`config.mk`:
```
export PLATFORM = ihp-sg13g2
export DESIGN_NAME = fp_mul_pipe
export DESIGN_NICKNAME = d
export VERILOG_FILES = /design/src/rtl/fp_mul_pipe.sv
export SDC_FILE = /design/constraint.sdc
export NUM_CORES = 2
export LEC_CHECK = 0
export BUFFER_PORTS_ARGS = -buffer_cell sg13g2_buf_2
export CORE_ASPECT_RATIO = 1.75
export CORE_UTILIZATION = 35
export DETAILED_ROUTE_END_ITERATION = 6
export GPL_TIMING_DRIVEN = 0
export HOLD_SLACK_MARGIN = 0.08
export PLACE_DENSITY = 0.47
export SLEW_MARGIN = 20
export SYNTH_ARGS = -nofsm -noshare
export SYNTH_HDL_FRONTEND = slang
export SYNTH_SLANG_ARGS = --single-unit
```
`constraint.sdc`:
```
create_clock -name clk -period 5.1 [get_ports clk]
set_clock_uncertainty 0.1 [all_clocks]
set_input_delay 0.51 -clock clk [delete_from_list [all_inputs] [get_ports clk]]
set_output_delay 0.51 -clock clk [all_outputs]
set_load 0.01 [all_outputs]
```
`src/rtl/fp_mul_pipe.sv`:
```
// Pipelined IEEE-754 multiplier (RNE), stages S1 unpack, S2 product, S3 normalise, then round/pack into the output register.
// Latency 3 cycles after accept; the whole pipe freezes while out_valid && !out_ready. FP_MUL_SUBNORM_EN = gradual underflow, else flush-to-zero.
module fp_mul_pipe #(
  parameter int EXP_W = 8,
  parameter int MAN_W = 23,
  localparam int W = 1 + EXP_W + MAN_W
) (
  input  logic         clk,
  input  logic         rst,
  input  logic         in_valid,
  output logic         in_ready,
  input  logic [W-1:0] a,
  input  logic [W-1:0] b,
  output logic         out_valid,
  input  logic         out_ready,
  output logic [W-1:0] result,
  output logic [3:0]   flags
);
  localparam int EW2  = EXP_W + 2;
  localparam int PW   = 2*MAN_W + 2;
  localparam int BIAS = (1 << (EXP_W-1)) - 1;
  localparam int EMAX = (1 << EXP_W) - 1;

  typedef enum logic [1:0] {K_NUM, K_NAN, K_INF, K_ZERO} kind_e;

  typedef struct packed {
    logic             nan;
    logic             snan;
    logic             inf;
    logic             zero;
    logic [EXP_W-1:0] ex;
    logic [MAN_W:0]   sig;
  } op_t;

  function automatic op_t unpack(input logic [W-1:0] x);
    op_t o;
    logic [EXP_W-1:0] e;
    logic [MAN_W-1:0] f;
    e = x[W-2:MAN_W];
    f = x[MAN_W-1:0];
    o.nan  = (&e) && (|f);
    o.snan = o.nan && !f[MAN_W-1];
    o.inf  = (&e) && !(|f);
`ifdef FP_MUL_SUBNORM_EN
    o.zero = !(|e) && !(|f);
    o.ex   = (|e) ? e : EXP_W'(1);
    o.sig  = {|e, f};
`else
    o.zero = !(|e);
    o.ex   = e;
    o.sig  = {1'b1, f};
`endif
    return o;
  endfunction

  logic advance;
  assign advance  = !out_valid || out_ready;
  assign in_ready = advance;

  op_t   ua, ub;
  kind_e s1_kind_d;
  logic  s1_inv_d;

  always_comb begin
    ua = unpack(a);
    ub = unpack(b);
    s1_kind_d = K_NUM;
    s1_inv_d  = 1'b0;
    if (ua.nan || ub.nan || (ua.inf && ub.zero) || (ua.zero && ub.inf)) begin
      s1_kind_d = K_NAN;
      s1_inv_d  = ua.snan || ub.snan || (ua.inf && ub.zero) || (ua.zero && ub.inf);
    end else if (ua.inf || ub.inf) begin
      s1_kind_d = K_INF;
    end else if (ua.zero || ub.zero) begin
      s1_kind_d = K_ZERO;
    end
  end

  logic                  s1_vld, s2_vld, s3_vld;
  logic                  s1_sign, s2_sign, s3_sign;
  kind_e                 s1_kind, s2_kind, s3_kind;
  logic                  s1_inv, s2_inv, s3_inv;
  logic signed [EW2-1:0] s1_exp, s2_exp, s3_exp;
  logic [MAN_W:0]        s1_ma, s1_mb;
  logic [PW-1:0]         s2_prod, s3_q;
  logic                  s3_sticky, s3_tiny;

  logic signed [EW2-1:0] s3_exp_d;
  logic [PW-1:0]         s3_q_d;
  logic                  s3_sticky_d, s3_tiny_d;

  // s3_q holds the significand with its unit bit at PW-1; s3_exp is the matching biased exponent.
`ifdef FP_MUL_SUBNORM_EN
  always_comb begin
    int ex, lz, sh;
    logic [2*PW-1:0] wide;
    ex   = int'(s2_exp) + 1;
    lz   = PW;
    sh   = 0;
    wide = '0;
    for (int i = 0; i < PW; i++) if (s2_prod[i]) lz = PW - 1 - i;
    s3_sticky_d = 1'b0;
    if (ex < 1) begin
      sh          = (1 - ex > PW + 1) ? PW + 1 : 1 - ex;
      wide        = {s2_prod, {PW{1'b0}}} >> sh;
      s3_q_d      = wide[2*PW-1:PW];
      s3_sticky_d = |wide[PW-1:0];
      ex          = 1;
    end else begin
      // Left-normalise, but never below the minimum normal exponent.
      sh     = (lz < ex - 1) ? lz : ex - 1;
      s3_q_d = s2_prod << sh;
      ex     = ex - sh;
    end
    s3_exp_d  = EW2'(ex);
    s3_tiny_d = !s3_q_d[PW-1];
  end
`else
  always_comb begin
    int ex;
    ex     = int'(s2_exp) + 1;
    s3_q_d = s2_prod;
    if (!s2_prod[PW-1]) begin
      s3_q_d = s2_prod << 1;
      ex     = ex - 1;
    end
    s3_sticky_d = 1'b0;
    s3_exp_d    = EW2'(ex);
    s3_tiny_d   = (ex < 1);
  end
`endif

  logic [MAN_W:0]   mant, mant_f;
  logic [MAN_W+1:0] mant_r;
  logic             rnd, stk, up, inexact;
  logic [W-1:0]     res_d;
  logic [3:0]       flags_d;

  always_comb begin
    int ex_f;
    mant    = s3_q[PW-1 -: MAN_W+1];
    rnd     = s3_q[MAN_W];
    stk     = (|s3_q[MAN_W-1:0]) || s3_sticky;
    inexact = rnd || stk;
    up      = rnd && (stk || mant[0]);
    mant_r  = {1'b0, mant} + (MAN_W+2)'(up);
    ex_f    = int'(s3_exp);
    mant_f  = mant_r[MAN_W:0];
    if (mant_r[MAN_W+1]) begin
      mant_f = mant_r[MAN_W+1:1];
      ex_f   = ex_f + 1;
    end
    res_d   = {s3_sign, (mant_f[MAN_W] ? EXP_W'(ex_f) : EXP_W'(0)), mant_f[MAN_W-1:0]};
    flags_d = {3'b000, inexact};
    if (ex_f >= EMAX) begin
      res_d   = {s3_sign, {EXP_W{1'b1}}, {MAN_W{1'b0}}};
      flags_d = 4'b0101;
    end
`ifdef FP_MUL_SUBNORM_EN
    else if (s3_tiny && inexact) begin
      flags_d[1] = 1'b1;
    end
`else
    else if (s3_tiny) begin
      res_d   = {s3_sign, {(W-1){1'b0}}};
      flags_d = 4'b0011;
    end
`endif
    case (s3_kind)
      K_NAN: begin
        res_d   = {1'b0, {EXP_W{1'b1}}, 1'b1, {(MAN_W-1){1'b0}}};
        flags_d = {s3_inv, 3'b000};
      end
      K_INF: begin
        res_d   = {s3_sign, {EXP_W{1'b1}}, {MAN_W{1'b0}}};
        flags_d = 4'b0000;
      end
      K_ZERO: begin
        res_d   = {s3_sign, {(W-1){1'b0}}};
        flags_d = 4'b0000;
      end
      default: ;
    endcase
  end

  always_ff @(posedge clk or posedge rst) begin
    if (rst) begin
      s1_vld <= 1'b0; s1_sign <= 1'b0; s1_kind <= K_NUM; s1_inv <= 1'b0;
      s1_exp <= '0;   s1_ma   <= '0;   s1_mb   <= '0;
      s2_vld <= 1'b0; s2_sign <= 1'b0; s2_kind <= K_NUM; s2_inv <= 1'b0;
      s2_exp <= '0;   s2_prod <= '0;
      s3_vld <= 1'b0; s3_sign <= 1'b0; s3_kind <= K_NUM; s3_inv <= 1'b0;
      s3_exp <= '0;   s3_q    <= '0;   s3_sticky <= 1'b0; s3_tiny <= 1'b0;
      out_valid <= 1'b0; result <= '0; flags <= '0;
    end else if (advance) begin
      s1_vld  <= in_valid;
      s1_sign <= a[W-1] ^ b[W-1];
      s1_kind <= s1_kind_d;
      s1_inv  <= s1_inv_d;
      s1_exp  <= EW2'(ua.ex) + EW2'(ub.ex) - EW2'(BIAS);
      s1_ma   <= ua.sig;
      s1_mb   <= ub.sig;

      s2_vld  <= s1_vld;
      s2_sign <= s1_sign;
      s2_kind <= s1_kind;
      s2_inv  <= s1_inv;
      s2_exp  <= s1_exp;
      s2_prod <= PW'(s1_ma) * PW'(s1_mb);

      s3_vld    <= s2_vld;
      s3_sign   <= s2_sign;
      s3_kind   <= s2_kind;
      s3_inv    <= s2_inv;
      s3_exp    <= s3_exp_d;
      s3_q      <= s3_q_d;
      s3_sticky <= s3_sticky_d;
      s3_tiny   <= s3_tiny_d;

      out_valid <= s3_vld;
      result    <= res_d;
      flags     <= flags_d;
    end
  end
endmodule

```
==> reports/qor.yml <==
final_layout:
  area_growth_pct: 18.4
  instances_no_fill: 6910
  final_nets: 6975
  drive_above_1_share: 0.138
  stdcell_area_um2: 85500
  register_area_um2: 11100
  multi_input_area_um2: 52700
  fillers: 13400
  antenna_cells: 0
die:
  die_y_um: 636
  die-width_um: 378
  core_area_um2: 205000
  placementRows: 158
  fp.dieArea_um2: 240000
  boundaryPins: 106
  start_util: 0.353
  nWellTaps: 0
synth:
  yosys_most_used_dff: "dfrbpq_1"
  ys_warn_count: 1
  synthTopCellsByCount: "992 x nand2_1, 798 x xnor2_1, 618 x o21ai_1"
  syn_inst: 5987
  avgSynthCellArea_um2: 12.1
  synth_seq_cells: 226
  synth.most_common_cell: "nand2_1"
  yosys.area.top_type: "xnor2_1"
  synth.distinct_cells: 38
  syn-cell-area_um2: 72200
  synth_top_area_share: 0.161
  ys_seq_area_frac: 0.153
  syn_nets: 6055
  synth.area.top_cells: "xnor2_1 16%, dfrbpq_1 15%, nand2_1 10%, o21ai_1 7.8%, xor2_1 5.9%"
sta:
  fin_crit_sh: 1.02
  worstMarginPinSlew_ns: 0.609
  fmax_mhz: 193
  hold_viol: 0
  relSlewSlack: 0.757
  period_needed_ns: 5.19
  finalSetupViolCount: 1
  fanout_violations: 0
  rsz0062_at_grt: "true"
  layout_setup_ws_ns: -0.0854
  final-max-slew-violation-count: 0
status:
  violations: "setup timing"
  outcome: "finished with violations"
global_routing:
  track_usage: 0.130
  grt_pass1_vias: 40700
  overflow: 0
  antenna_found_initial: 3
  grt_max_degree: 9
  grt_pass1_wl_mm: 344
critical_path:
  startpoint_type: "flip-flop"
  r2r_cells: 38
  cp_common_cell: "buf_8"
  critPathKind: "reg2reg"
  cp_num_buf_inv: 13
  critPathRequiredTime_ns: 5.14
  worst_path_dominant_cell_family: "buffers and inverters"
  path_max_fanout: 8
  worst_path_max_delay_cell: "o21ai_1"
  crit_cells: 38
  end_kind: "flip-flop"
  max_stage_delay_ns: 0.26
  arrival_ns: 5.23
clock_tree:
  ctsLongestPathBuffers: 3
  clk_pin_slew_ns: 0.03
  insertion_delay_ns: 0.30
  cts.hold.buffers_added: 0
  cts_tree: "done"
  cts.sinks: 226
  cts_root_buf: "buf_16"
  htreeDepth: 3
  cts_inserted_buffers: 38
hold_path:
  hold_depth: 1
  hold_class: "reg2reg"
placement:
  place_hpwl_mm: 212
  dp.cells: 6373
  numPortBuffers: 89
  place.gp.congestion: 0.543
  placed_cell_area_um2: 75100
flow_run:
  maxCapViolations: 0
route:
  drt-vias-per-instance: 6.54
  drt_iter0_drc: 3995
  wl_per_cell_um: 36.3
  firstDrtPassIters: 7
  vias: 45200
  drc: 0
  detail-route-antenna-nets: 0
  wl_mm: 251
kinds of logic (layout without fill, tap and decap cells):
family,Yosys count,in the layout,share of synthesized area
and+or+nand+nor,2448,2448,0.288
AOI/OAI and AO/OA,1331,1331,0.183
xor gates and xnor gates,1093,1093,0.220
buffers and inverters,764,1687,0.124
DFF,226,226,0.153
muxes,125,125,0.0314
metrics by stage:
stage | setup slack (ns) | setup TNS [ns] | hold WS (ns) | utilization
6_report | -0.0854 | -0.0854 | 0.176 | 0.418
5_1_grt | -0.284 | -2.65 | 0.131 | 0.418
4_1_cts | -0.199 | -0.543 | 0.110 | 0.395
3_5_place_dp | -2.81 | -57.97 | 0.175 | 0.367
3_3_place_gp | -1.64 | -347.88 | 0.170 | 0.356
2_1_floorplan | 0.458 | 0 | 0.162 | -
final timing paths:
| kind | from | endpoint | slack [ns] |
|---|---|---|---|
| min in group asynchronous | rst | s1_ma[3]$_DFFE_PP0P_ | 0.85 |
| worst max-delay path | s1_ma[11]$_DFFE_PP0P_ | s2_prod[36]$_DFFE_PP0P_ | -0.09 |
| worst max register to register | s1_ma[11]$_DFFE_PP0P_ | s2_prod[36]$_DFFE_PP0P_ | -0.09 |
| worst min-delay path | s3_vld$_DFFE_PP0P_ | out_valid$_DFFE_PP0P_ | 0.18 |
| worst min register to register | s3_vld$_DFFE_PP0P_ | out_valid$_DFFE_PP0P_ | 0.18 |
| max in group asynchronous | rst | s1_ma[1]$_DFFE_PP0P_ | 2.97 |
flip-flops by register name, summed over array words and instances (netlist names), 2 cells and up:
signal,count
s1_exp,10
s2_kind,2
s1_mb,23
s2_prod,48
s3_exp,10
result,32
flags,4
s1_kind,2
s1_ma,24
s3_q,48
s2_exp,10
s3_kind,2
layout make-up:
cell class	instances	area share
Buffer	589	0.101
Clock buffer	41	0.0218
Clock inverter	2	0.000212
Inverter	151	0.00964
Multi-Input combinational cell	4997	0.617
Sequential cell	226	0.130
Timing Repair Buffer	904	0.120
cell usage in the layout, fill, tap and decap left out, types with 150 or more instances in the layout:
cell	n
buf_1	769
buf_8	221
inv_1	150
o21ai_1	618
dfrbpq_1	212
a21oi_1	331
and2_1	150
nor2_1	394
xor2_1	295
nand2_1	941
buf_2	317
xnor2_1	798
worst reg2reg max path: cells and delay by family (launching register included):
family / cells / stage delay [ns]
flops: 1 / 0.19
xor+xnor: 4 / 0.74
simple gates: 11 / 1.19
buf+inv: 13 / 1.50
compound gates: 10 / 1.30
routing by layer:
layer | routed length (um) | vias to the layer above | share of wire | GRT usage
Metal1 | - | 22000 | - | -
Metal2 | 131000 | 21000 | 0.52 | 0.340
Metal3 | 88400 | 2193 | 0.35 | 0.166
Metal4 | 31000 | 51 | 0.12 | 0.0341
Metal5 | 415 | - | 0.0017 | 0.000384
what timing repair did:
item | 4_1_cts | 5_1_grt
pin swaps | 191 | 324
setup buffers | 268 | 258
setup endpoints to repair | 31 | 22
resized for setup | 369 | 344
Power is not shown: default switching activity piles up to over one toggle a cycle in this logic, so the estimate is an artifact.
